### config.mk
export PLATFORM = ihp-sg13g2
export DESIGN_NAME = vertical_counter
export DESIGN_NICKNAME = d
export VERILOG_FILES = /design/src/rtl/vertical_counter.sv
export SDC_FILE = /design/constraint.sdc
export NUM_CORES = 1
export LEC_CHECK = 0
export BUFFER_PORTS_ARGS = -buffer_cell sg13g2_buf_2
export CORE_ASPECT_RATIO = 0.75
export CORE_UTILIZATION = 40
export CTS_BUF_LIST = sg13g2_buf_16
export DETAILED_ROUTE_END_ITERATION = 16
export PLACE_DENSITY = 0.67
export REMOVE_ABC_BUFFERS = 1
export SLEW_MARGIN = 20
export SYNTH_ARGS = -nofsm -noshare
export SYNTH_HDL_FRONTEND = slang
export SYNTH_SLANG_ARGS = --single-unit
### constraint.sdc
create_clock -name clock -period 1.43 [get_ports clock]
set_clock_uncertainty 0.15 [all_clocks]
set_input_delay 0.3575 -clock clock [delete_from_list [all_inputs] [get_ports clock]]
set_output_delay 0.3575 -clock clock [all_outputs]
set_load 0.005 [all_outputs]
### src/rtl/vertical_counter.sv
//============================================================================
// Module      : vertical_counter
// Description : Vertical timing stage of the VGA pipeline. Counts lines on
//               the horizontal line-end strobe and produces registered,
//               mutually aligned hsync / vsync / video_on / pixel
//               coordinates plus a one-cycle frame-end strobe.
// Ports       : clock     - system clock, rising edge
//               res       - asynchronous active-low reset
//               line_end  - one-cycle strobe, last pixel of a line
//               h_count   - horizontal pixel count (10 bit)
//               v_count   - current line number, 0..V_TOTAL-1
//               hsync     - registered horizontal sync
//               vsync     - registered vertical sync
//               video_on  - registered visible-area flag
//               pixel_x   - registered h_count, aligned with video_on
//               pixel_y   - registered v_count, aligned with video_on
//               frame_end - one-cycle strobe, first line of a new frame
// Revision    : 1.0 - initial release
//============================================================================
`default_nettype none

module vertical_counter #(
  parameter int   H_VISIBLE = 640,
  parameter int   H_FRONT   = 16,
  parameter int   H_SYNC    = 96,
  parameter int   H_BACK    = 48,
  parameter int   V_VISIBLE = 480,
  parameter int   V_FRONT   = 10,
  parameter int   V_SYNC    = 2,
  parameter int   V_BACK    = 33,
  parameter logic SYNC_POL  = 1'b0
) (
  input  logic       clock,
  input  logic       res,
  input  logic       line_end,
  input  logic [9:0] h_count,
  output logic [9:0] v_count,
  output logic       hsync,
  output logic       vsync,
  output logic       video_on,
  output logic [9:0] pixel_x,
  output logic [9:0] pixel_y,
  output logic       frame_end
);

  // All timing boundaries as 10-bit unsigned constants.
  localparam logic [9:0] c_h_visible    = 10'(H_VISIBLE);
  localparam logic [9:0] c_h_sync_start = 10'(H_VISIBLE + H_FRONT);
  localparam logic [9:0] c_h_sync_end   = 10'(H_VISIBLE + H_FRONT + H_SYNC);
  localparam logic [9:0] c_h_total      = 10'(H_VISIBLE + H_FRONT + H_SYNC + H_BACK);
  localparam logic [9:0] c_v_visible    = 10'(V_VISIBLE);
  localparam logic [9:0] c_v_sync_start = 10'(V_VISIBLE + V_FRONT);
  localparam logic [9:0] c_v_sync_end   = 10'(V_VISIBLE + V_FRONT + V_SYNC);
  localparam logic [9:0] c_v_last       = 10'(V_VISIBLE + V_FRONT + V_SYNC + V_BACK - 1);

  logic [9:0] r_v_count;
  logic       r_hsync;
  logic       r_vsync;
  logic       r_video_on;
  logic [9:0] r_pixel_x;
  logic [9:0] r_pixel_y;
  logic       r_frame_end;

  logic       w_h_in_range;
  logic       w_hsync_active;
  logic       w_vsync_active;
  logic       w_video_on;

  // Decode from the current h_count and the *current* line register, so the
  // outputs describe the pixel that was presented this cycle. Because the
  // horizontal and vertical counters wrap on the same edge, the pair is
  // always consistent. The explicit range term keeps out-of-range h_count
  // values (>= H_TOTAL) inactive even if the window constants change.
  always_comb begin
    w_h_in_range   = (h_count < c_h_total);
    w_hsync_active = w_h_in_range &&
                     (h_count >= c_h_sync_start) && (h_count < c_h_sync_end);
    w_vsync_active = (r_v_count >= c_v_sync_start) && (r_v_count < c_v_sync_end);
    w_video_on     = w_h_in_range && (h_count < c_h_visible) &&
                     (r_v_count < c_v_visible);
  end

  always_ff @(posedge clock or negedge res) begin
    if (!res) begin
      r_v_count   <= '0;
      r_hsync     <= ~SYNC_POL;
      r_vsync     <= ~SYNC_POL;
      r_video_on  <= 1'b0;
      r_pixel_x   <= '0;
      r_pixel_y   <= '0;
      r_frame_end <= 1'b0;
    end else begin
      r_frame_end <= 1'b0;
      // line_end is trusted on its own; >= (not ==) lets a counter that is
      // somehow beyond the last line recover at the next line end.
      if (line_end) begin
        if (r_v_count >= c_v_last) begin
          r_v_count   <= '0;
          r_frame_end <= 1'b1;
        end else begin
          r_v_count   <= r_v_count + 10'd1;
        end
      end
      r_hsync    <= w_hsync_active ? SYNC_POL : ~SYNC_POL;
      r_vsync    <= w_vsync_active ? SYNC_POL : ~SYNC_POL;
      r_video_on <= w_video_on;
      r_pixel_x  <= h_count;
      r_pixel_y  <= r_v_count;
    end
  end

  assign v_count   = r_v_count;
  assign hsync     = r_hsync;
  assign vsync     = r_vsync;
  assign video_on  = r_video_on;
  assign pixel_x   = r_pixel_x;
  assign pixel_y   = r_pixel_y;
  assign frame_end = r_frame_end;

endmodule

`default_nettype wire

# Yosys cells after proc, flatten, opt, wreduce, memory -nomap -nowiden

Cells that the tools add are included.

Register bits after elaboration: 34
Input port bits: 13
Output and inout bits: 34

Add/subtract/negate cells: 1
Order comparisons: 8
Muxes and demuxes: 5
Reduce and logical (&&, ||, !) cells: 5

Operator list:

| kind                                                        | count |
|---|---|
| less-than comparator 10 bit, second input constant          | 3 |
| >= comparator 10 bit, second input constant                 | 2 |
| less-than comparator 10 x 9 -> 1 bit, second input constant | 2 |
| adder 10 x 1 -> 10 bit, second input constant               | 1 |
| >= comparator 10 x 9 -> 1 bit, second input constant        | 1 |
| two-way mux 10 bit                                          | 1 |
| logical AND 1 bit                                           | 5 |
| two-way mux 1 bit                                           | 4 |

# Logic depth before layout (Yosys ltp)

Gate-level depths: netlist of run 1.

Depth after elaboration: 4
Mapped depth: 4
Depth with buffers taken out: 3

# Worst setup path after synthesis of run 1

Ideal clock, no wire load.

Kind: input-to-reg
Start point: input line_end
End point: register r_v_count[4], in the netlist v_count[4]
Library setup time: 0.128 ns
Data arrival time: 0.777 ns
Required time: 1.152 ns
Slack: 0.375 ns
Cell stages on the path: 4
Buffers on the path: 1
Path through: nand3_1 > buf_1 > or3_2 > a21oi_1

RTL lines:

| element                | RTL line | RTL |
|---|---|---|
| start: declaration     | 35       | `input logic line_end,` |
| end signal: assignment | 101      | `r_v_count <= r_v_count + 10'd1;` |
| end: declaration       | 56       | `logic [9:0] r_v_count;` |

# Worst setup path in the final report of run 1

Start point: register r_v_count[2], in the netlist v_count[2]
End point: output v_count[2]

RTL lines:

| element          | RTL line | RTL |
|---|---|---|
| end: declaration | 37       | `output logic [9:0] v_count,` |

No word-level cell between the ends.

==> results of run 1 <==
## cells in the mapped netlist
library cell / count
dfrbpq_1: 34
a21oi_1: 7
nor2_1: 7
nand2_1: 6
o21ai_1: 6
inv_1: 5
nand4_1: 4
nand3_1: 3
nor3_1: 3
xor2_1: 3
nor4_1: 2
nor4_2: 2
or3_1: 2
a21oi_2: 1
and3_1: 1
and4_1: 1
and4_2: 1
buf_1: 1
buf_8: 1
nand3b_1: 1
or3_2: 1
or4_1: 1
xnor2_1: 1
## power breakdown
group | switching, mW | internal, mW | total, mW
registers | 0.110 | 1.54 | 1.65
clock network | 0.332 | 0.925 | 1.26
logic | 0.191 | 0.193 | 0.384
## path summary, 6_finish.rpt
| check | from | to | slack, ns | depth (start not counted) |
|---|---|---|---|---|
| hold reg to reg | v_count[8] | pixel_y[8] | 0.11 | 0 |
| max in group asynchronous | res | v_count[9] | 0.58 | 2 |
| hold / removal | v_count[8] | pixel_y[8] | 0.11 | 0 |
| setup / recovery | v_count[2] | v_count[2] | 0.26 | 2 |
| setup reg to reg | v_count[3] | v_count[8] | 0.31 | 4 |
| min in group asynchronous | res | v_count[3] | 0.26 | 1 |
## cell usage in the layout, fill, tap and decap left out, types with 3 or more instances in the layout
cell,n
buf_2,46
xor2_1,3
nand4_1,4
nand2_1,6
inv_1,11
buf_16,9
nor2_1,7
o21ai_1,6
a21oi_1,7
nand3_1,3
dfrbpq_1,34
nor3_1,3
buf_1,12
## per-stage QoR
stage | area [um2] | hold WS [ns] | power, mW
2_1_floorplan | 2250 | 0.0883 | 1.78
5_1_grt | 3200 | 0.117 | 3.41
6_report | 3200 | 0.109 | 3.29
3_5_place_dp | 2760 | 0.105 | 2.04
4_1_cts | 3200 | 0.108 | 3.31
3_3_place_gp | 2760 | 0.106 | 2.03
## worst max-delay path, cell delays in order, from the launching register on
cell and delay [ns]:
dfrbpq_1 0.25, buf_1 0.16, buf_2 0.10
## logic make-up (layout without fill, tap and decap cells)
logic type                count (synthesis)  in the layout  synth area share
and+or+nand+nor                          35             35             0.161
DFF                                      34             34             0.730
AOI/OAI and AO/OA                        14             14            0.0580
buffers and inverters                     7             78            0.0254
xor gates and xnor gates                  4              4            0.0254
## final cells by class
cell class	count	share of cell area
inverter	5	0.00851
timing repair buffer	58	0.158
clock buffer	9	0.128
clock inverter	6	0.0102
multi-input combinational	53	0.175
sequential	34	0.521
## registers in the layout (all words and copies together) (netlist names)
name,cells
vsync,1
pixel_y,10
v_count,10
video_on,1
pixel_x,10
hsync,1
frame_end,1
## per-layer routing
layer,global-route usage,up-vias,share of wire
Metal1,-,502,-
Metal4,0,0,0.0057
Metal2,0.139,394,0.59
Metal5,0,-,0
Metal3,0.0815,6,0.40
==> Flow_metrics.wiki, run 1 <==
{| class="wikitable"
! Metric !! Value
|-
| Result of the run || finished clean
|-
| Kind of end point of the critical path || output port
|-
| Initial antenna violation count || 0
|-
| Setup repair after global routing missed its margin || false
|-
| H-tree lvl count || 3
|-
| Detailed Routing Iterations Pass 1 || 4
|-
| Max-fanout violation count || 0
|-
| Share of cells above drive strength 1 || 0.364
|-
| Cell accounting for the most synthesized area || dfrbpq_1
|-
| CTS tree || done
|-
| Sum of Metal4 wire segment lengths after detailed routing || 25 um
|-
| Wire length per cell || 26.5 um
|-
| Residual overflow from global routing || 0
|-
| Buffer cell driving the clock tree root || buf_16
|-
| Largest net degree at the start of global routing || 9
|-
| Final hold viol count || 0
|-
| Via total after detailed routing || 902
|-
| Number of tap cells inserted || 0
|-
| Sequential fraction of the synthesis area || 0.730
|-
| Number of clock sinks || 34
|-
| Placed cell count || 150
|-
| Core occupancy in the finished layout || 0.608
|-
| Register bit count reported by yosys || 34
|-
| # setup viols final || 0
|-
| Post-layout worst setup margin || 0.255 ns
|-
| Number of antenna-violating nets in the routed design || 0
|-
| Top cells by area, synth || dfrbpq_1 73%, a21oi_1 2.8%, o21ai_1 2.4%
|-
| Die Width || 122 um
|-
| Diodes inserted || 0
|-
| Top-area cell type share of the netlist area || 0.730
|-
| Effective utilization at floorplan || 0.434
|-
| Clock network latency to the later pin of the worst-skew pair || 0.16 ns
|-
| Time the worst path needs with I/O delays and setup || 1.17 ns
|-
| Area occupied by multi-input gates || 559 um2
|-
| Number of design-rule violations left by the first detailed-router iteration || 49
|-
| Highest net fanout along the worst path || 7
|-
| Start-to-end type of the worst setup path || register to output port
|-
| Gp weighted congestion || 0.487
|-
| Number of placed I/O pins || 47
|-
| Highest attainable clock frequency || 0.851 GHz
|-
| Overall routing resource usage || 0.0534
|-
| Netlist cell types || 23
|-
| Synth warnings || 1
|-
| Worst-case vdd ir drop || 0.00319 V
|-
| Detailed placement HPWL || 3.28 mm
|-
| Critical Path Start Type || register
|-
| Max Transition Viols Final || 0
|-
| Min-delay worst type || register to register
|-
| Buffers on Ports || 46
|-
| Per-cell via count in the routed design || 5.47
|-
| Number of cells produced by synthesis || 94
|-
| Max-cap violations || 0
|-
| Number of gates resized after CTS || 0
|-
| Height of the die || 100 um
|-
| Residual DRC count || 0
|-
| Portion of the clock cycle consumed by the worst path in the final layout || 0.821
|-
| Metal2 wire length || 2.58 mm
|-
| Worst-margin pin slew || 0.217 ns
|-
| Die area || 12300 um2
|-
| Worst setup slack before clock tree synthesis || 0.229 ns
|-
| Setup Total Neg Slack || 0 ns
|-
| Synthesis-to-layout area growth || 40.1%
|-
| Headroom to the max-slew limit || 0.914
|-
| Data required time at the worst endpoint || 0.92 ns
|-
| Non-filler instance count after layout || 165
|-
| Number of buffers created by CTS || 9
|-
| First-pass GRT wire length || 6.72 mm
|-
| Core box area || 5250 um2
|-
| Number of global-route vias before repair || 991
|-
| Worst-case clock buffer depth || 2
|-
| Metal3 wirelength from detailed routing || 1.77 mm
|-
| Total of hold buffers inserted after clock tree synthesis || 0
|-
| Static leakage || 151 nW
|-
| Std-Cell Rows || 16
|-
| Final net count || 174
|-
| Netlist area before placement || 2280 um2
|-
| Clock edge transition at the registers on the reported setup and hold paths || 0.02 ns
|-
| Overall routed net length || 4.38 mm
|-
| Cell Pwr Density || 1030 nW/um2
|-
| Post-CTS setup buffer count || 0
|-
| Number of fill cells || 280
|-
| Crit path DAT || 0.67 ns
|-
| Sequential cell area || 1670 um2
|-
| Mean post-synth cell area || 24.3 um2
|}
(Power assumes the default switching activity.)
==> run 2: changes to the inputs <==
PLACE_DENSITY = 0.7   (was 0.67)
clock period = 1 ns   (was 1.43 ns; I/O delays follow)
==> Flow_metrics.wiki, run 2 (synthesized netlist as in run 1, its figures left out) <==
{| class="wikitable"
! Metric !! Value
|-
| Result of the run || finished clean
|-
| Residual overflow from global routing || 0
|-
| Hold Crit Depth || 1
|-
| # setup viols final || 0
|-
| Detailed Routing Iterations Pass 1 || 3
|-
| Clock edge transition at the registers on the reported setup and hold paths || 0.02 ns
|-
| Overall routing resource usage || 0.0539
|-
| Number of placed I/O pins || 47
|-
| Overall routed net length || 4.59 mm
|-
| Internal portion of total power || 3.93 mW
|-
| Highest attainable clock frequency || 1.01 GHz
|-
| Buffer cell driving the clock tree root || buf_16
|-
| Crit path DAT || 0.87 ns
|-
| First-pass GRT wire length || 7.06 mm
|-
| Synthesis-to-layout area growth || 49.5%
|-
| Clock network latency to the later pin of the worst-skew pair || 0.15 ns
|-
| Commonest non-fill, non-tap cell in the layout || buf_2
|-
| Number of clock sinks || 34
|-
| Per-cell via count in the routed design || 5.37
|-
| Std-Cell Rows || 16
|-
| Overall power consumption || 4.87 mW
|-
| Proportion of power drawn by flip-flops and latches || 0.485
|-
| Final net count || 187
|-
| Hold Path Sink || pixel_x[1]
|-
| Final Instance Area || 3410 um2
|-
| Die area || 12300 um2
|-
| Max-cap violations || 0
|-
| Number of antenna-violating nets in the routed design || 0
|-
| Setup repair after global routing missed its margin || true
|-
| Commonest non-fill, non-tap cells in the layout || 54 x buf_2, 27 x dfrbpq_1, 11 x inv_1
|-
| Data required time at the worst endpoint || 0.88 ns
|-
| Headroom to the max-slew limit || 0.919
|-
| Effective utilization at floorplan || 0.434
|-
| Residual DRC count || 0
|-
| Kind of end point of the critical path || register
|-
| Net load switching power || 0.943 mW
|-
| Cell Pwr Density || 1430 nW/um2
|-
| Start-to-end type of the worst setup path || register to register
|-
| Critical Path Start Type || register
|-
| Detailed placement HPWL || 3.48 mm
|-
| Highest net fanout along the worst path || 3
|-
| Min-delay worst type || input pin to register
|-
| Largest net degree at the start of global routing || 9
|-
| Core box area || 5250 um2
|-
| Max Transition Viols Final || 0
|-
| Critical register-to-register path endpoint || v_count[9]
|-
| Via total after detailed routing || 955
|-
| Number of global-route vias before repair || 1016
|-
| Diodes inserted || 0
|-
| Number of fill cells || 250
|-
| CTS tree || done
|-
| Die Width || 122 um
|-
| Gp weighted congestion || 0.488
|-
| Clock network fraction of design power || 0.369
|-
| Instance area after placement || 2890 um2
|-
| Worst reg2reg path startpoint || v_count[4]
|-
| Initial antenna violation count || 0
|-
| Worst-case clock buffer depth || 2
|-
| Comb pwr share || 0.147
|-
| Portion of the clock cycle consumed by the worst path in the final layout || 0.992
|-
| Buffers on Ports || 46
|-
| Worst Reg2Reg Path Length in Cells || 5
|-
| H-tree lvl count || 3
|-
| Wire length per cell || 25.8 um
|-
| Final hold viol count || 0
|-
| Max-fanout violation count || 0
|-
| Number of design-rule violations left by the first detailed-router iteration || 83
|-
| Setup slack of the worst register-to-register path || 0.008 ns
|-
| Static leakage || 145 nW
|-
| Switching portion of total power || 0.194
|-
| Worst-margin pin slew || 0.204 ns
|-
| Number of tap cells inserted || 0
|-
| Worst-case vdd ir drop || 0.0110 V
|-
| Share of cells above drive strength 1 || 0.466
|-
| Time the worst path needs with I/O delays and setup || 0.992 ns
|-
| Height of the die || 100 um
|-
| Source of the worst hold timing path || h_count[1]
|-
| Number of buffers created by CTS || 9
|}
[run 2: cell count changes in the layout (fill, tap and decap cells not counted)]
cell / delta
buf_2: +8
dfrbpq_1: -7
dfrbpq_2: +7
buf_8: +4
buf_4: +3
buf_1: -2
nor3_1: -1
nor3_2: +1
[run 2: critical path: stages (launching register included)]
cell	delay, ns
dfrbpq_2	0.19
buf_2	0.08
nand4_1	0.10
buf_2	0.11
or4_1	0.19
o21ai_1	0.04
[run 2: worst max-delay path by stage]
stage | endpoint | slack, ns | cells after the start | startpoint
2_1_floorplan | v_count[4] | -0.005 | 3 | v_count[0]
3_3_place_gp | v_count[9] | -0.03 | 4 | line_end
3_5_place_dp | v_count[9] | -0.04 | 4 | line_end
4_1_cts | v_count[1] | 0.002 | 2 | v_count[1]
5_1_grt | v_count[9] | -0.04 | 5 | v_count[4]
6_report | v_count[9] | 0.008 | 5 | v_count[4]
[run 2: routing by layer]
metal / wire length, um / vias up / track usage
Metal1: - / 524 / -
Metal2: 2710 / 427 / 0.146
Metal3: 1870 / 4 / 0.0782
Metal4: 7 / 0 / 0
Metal5: 0 / - / 0
[run 2: what timing repair did]
action / CTS / global route
hold buffers: 0 / 0
pin swaps: 0 / 7
resized for setup: 8 / 14
endpoints found under the setup margin: 9 / 11
endpoints found under the hold margin: 0 / 0
setup buffers: 0 / 1
[run 2: final cells by class]
type / count / area (um2) / area share
clock buffers: 9 / 408 / 0.120
clock inverters: 6 / 32.7 / 0.00957
inverters: 5 / 27.2 / 0.00797
multi-input cells: 53 / 566 / 0.166
flip-flops and latches: 34 / 1680 / 0.492
repair buffers: 71 / 700 / 0.205
[run 2: power by group through the flow]
stage	logic (mW)	clock network (mW)	registers, mW
floorplan	0.178	0	2.37
global placement	0.635	0	2.33
detailed placement	0.656	0	2.34
CTS	0.677	1.82	2.34
global route	0.789	1.88	2.39
finish	0.715	1.80	2.36
[run 2: per-stage QoR]
step | hold WS, ns | worst slack, ns | cells | setup TNS (ns) | utilization
2_1_floorplan | 0.0883 | -0.00467 | 92 | -0.00467 | -
3_3_place_gp | 0.104 | -0.0276 | 162 | -0.0472 | 0.550
3_5_place_dp | 0.111 | -0.0422 | 162 | -0.136 | 0.550
4_1_cts | 0.0272 | 0.00188 | 177 | 0 | 0.637
5_1_grt | 0.0213 | -0.0378 | 178 | -0.0475 | 0.650
6_report | 0.0335 | 0.00845 | 178 | 0 | 0.650
==> run 3: changes to the inputs <==
CELL_PAD_IN_SITES_DETAIL_PLACEMENT = 0   (was unset)
CELL_PAD_IN_SITES_GLOBAL_PLACEMENT = 1   (was unset)
CORE_MARGIN = 25   (was unset)
CORE_UTILIZATION = 36   (was 40)
PLACE_DENSITY = unset   (was 0.7)
PLACE_DENSITY_LB_ADDON = 0.1   (was unset)
RECOVER_POWER = 100   (was unset)
==> Flow_metrics.wiki, run 3 (synthesized netlist as in run 1, its figures left out) <==
{| class="wikitable"
! Metric !! Value
|-
| Setup Total Neg Slack || 0 ns
|-
| Worst Reg2Reg Path Length in Cells || 4
|-
| Worst reg2reg path startpoint || v_count[4]
|-
| Crit path max-delay cell type || dfrbpq_2
|-
| Number of clock sinks || 34
|-
| Effective utilization at floorplan || 0.389
|-
| Clock edge transition at the registers on the reported setup and hold paths || 0.02 ns
|-
| Clock network latency to the later pin of the worst-skew pair || 0.16 ns
|-
| Commonest non-fill, non-tap cell in the layout || buf_2
|-
| Time the worst path needs with I/O delays and setup || 0.990 ns
|-
| Data required time at the worst endpoint || 0.60 ns
|-
| Cells traversed along the worst timing path || buf_1, buf_2
|-
| Hold Path Sink || pixel_x[2]
|-
| Crit path DAT || 0.59 ns
|-
| Critical Path Start Type || register
|-
| Post-layout worst setup margin || 0.00988 ns
|-
| Kind of end point of the critical path || output port
|-
| Commonest non-fill, non-tap cells in the layout || 46 x buf_2, 29 x dfrbpq_1, 24 x buf_1
|-
| Max Transition Viols Final || 0
|-
| Core box area || 5860 um2
|-
| Static leakage || 177 nW
|-
| Overall routing resource usage || 0.0408
|-
| Die area || 16900 um2
|-
| Per-cell via count in the routed design || 5.29
|-
| Residual overflow from global routing || 0
|-
| Final Instance Area || 3400 um2
|-
| Highest net fanout along the worst path || 5
|-
| Number of antenna-violating nets in the routed design || 0
|-
| Wire length per cell || 25.8 um
|-
| H-tree lvl count || 3
|-
| Instance area after placement || 2890 um2
|-
| Core occupancy in the finished layout || 0.580
|-
| Setup slack of the worst register-to-register path || 0.02 ns
|-
| Worst-case vdd ir drop || 0.00858 V
|-
| Start-to-end type of the worst setup path || register to output port
|-
| Share of cells above drive strength 1 || 0.385
|-
| Worst setup slack before clock tree synthesis || -0.0372 ns
|-
| Detailed placement HPWL || 3.65 mm
|-
| Std-Cell Rows || 17
|-
| Setup repair after global routing missed its margin || true
|-
| CTS tree || done
|-
| Cell Pwr Density || 1450 nW/um2
|-
| Residual DRC count || 0
|-
| Slowest stage delay, CP || 0.20 ns
|-
| Gp weighted congestion || 0.493
|-
| Hold Crit Depth || 1
|-
| Number of placed I/O pins || 47
|-
| Initial antenna violation count || 0
|-
| Critical register-to-register path endpoint || v_count[9]
|-
| Number of global-route vias before repair || 1048
|-
| Height of the die || 119 um
|-
| Number of buffers created by CTS || 9
|-
| Headroom to the max-slew limit || 0.924
|-
| Buffer cell driving the clock tree root || buf_16
|-
| Result of the run || finished clean
|-
| Max-fanout violation count || 0
|-
| Final hold viol count || 0
|-
| Largest net degree at the start of global routing || 9
|-
| Synthesis-to-layout area growth || 49.0%
|-
| Via total after detailed routing || 962
|-
| Source of the worst hold timing path || h_count[2]
|-
| Number of tap cells inserted || 0
|-
| Buffers on Ports || 46
|-
| Final net count || 191
|-
| # setup viols final || 0
|-
| Detailed Routing Iterations Pass 1 || 4
|-
| First-pass GRT wire length || 7.13 mm
|-
| Worst-margin pin slew || 0.192 ns
|-
| Overall routed net length || 4.70 mm
|-
| Portion of the clock cycle consumed by the worst path in the final layout || 0.990
|-
| Worst-case clock buffer depth || 2
|-
| Number of design-rule violations left by the first detailed-router iteration || 32
|-
| Min-delay worst type || input pin to register
|-
| Overall power consumption || 4.94 mW
|-
| Highest attainable clock frequency || 1.01 GHz
|-
| Die Width || 142 um
|-
| Max-cap violations || 0
|-
| Diodes inserted || 0
|}
==> run 3: worst max-delay path by stage <==
stage | depth (start not counted) | from | to
after floorplan | 3 | v_count[0] | v_count[4]
after global placement | 4 | line_end | v_count[9]
after detailed placement | 4 | line_end | v_count[9]
after CTS | 2 | v_count[0] | v_count[0]
after global routing | 4 | v_count[4] | v_count[9]
final | 2 | v_count[6] | v_count[6]
==> run 3: power by group <==
part | switching (mW) | internal, mW | total, mW
clock network | 0.471 | 1.32 | 1.79
registers | 0.143 | 2.21 | 2.36
logic | 0.334 | 0.454 | 0.788
total | 0.947 | 3.99 | 4.94
==> run 3: stage by stage <==
stage               hold slack (ns)  std cells
floorplan                    0.0883         92
global placement              0.114        166
detailed placement            0.127        166
CTS                          0.0207        181
global route                 0.0163        182
finish                       0.0305        182
==> run 3: repair_timing <==
| item | in CTS | in global routing |
|---|---|---|
| setup buffers | 0 | 1 |
| setup endpoints to repair | 9 | 17 |
| pin swaps | 1 | 5 |
| endpoints found under the hold margin | 0 | 0 |
| hold buffers | 0 | 0 |
| gates resized for setup | 7 | 9 |
==> run 3: cell type report <==
| class | instances | area [um2] |
|---|---|---|
| fillers | 334 | 2460 |
| flip-flops and latches | 34 | 1670 |
| repair buffers | 75 | 700 |
| multi-input cells | 53 | 559 |
| clock buffers | 9 | 408 |
| clock inverters | 6 | 32.7 |
| inverters | 5 | 27.2 |
==> run 3: worst max-delay path: cells and delay by family, from the launching register on <==
kind / cells / cell delay [ns]
buf+inv: 2 / 0.24
flops: 1 / 0.20
==> run 3: per-layer routing <==
metal	track usage	routed length, um	share of wire	vias to the layer above
Metal1	-	-	-	531
Metal4	0	8	0.0017	0
Metal3	0.0648	2120	0.45	4
Metal5	0	0	0	-
Metal2	0.103	2570	0.55	427
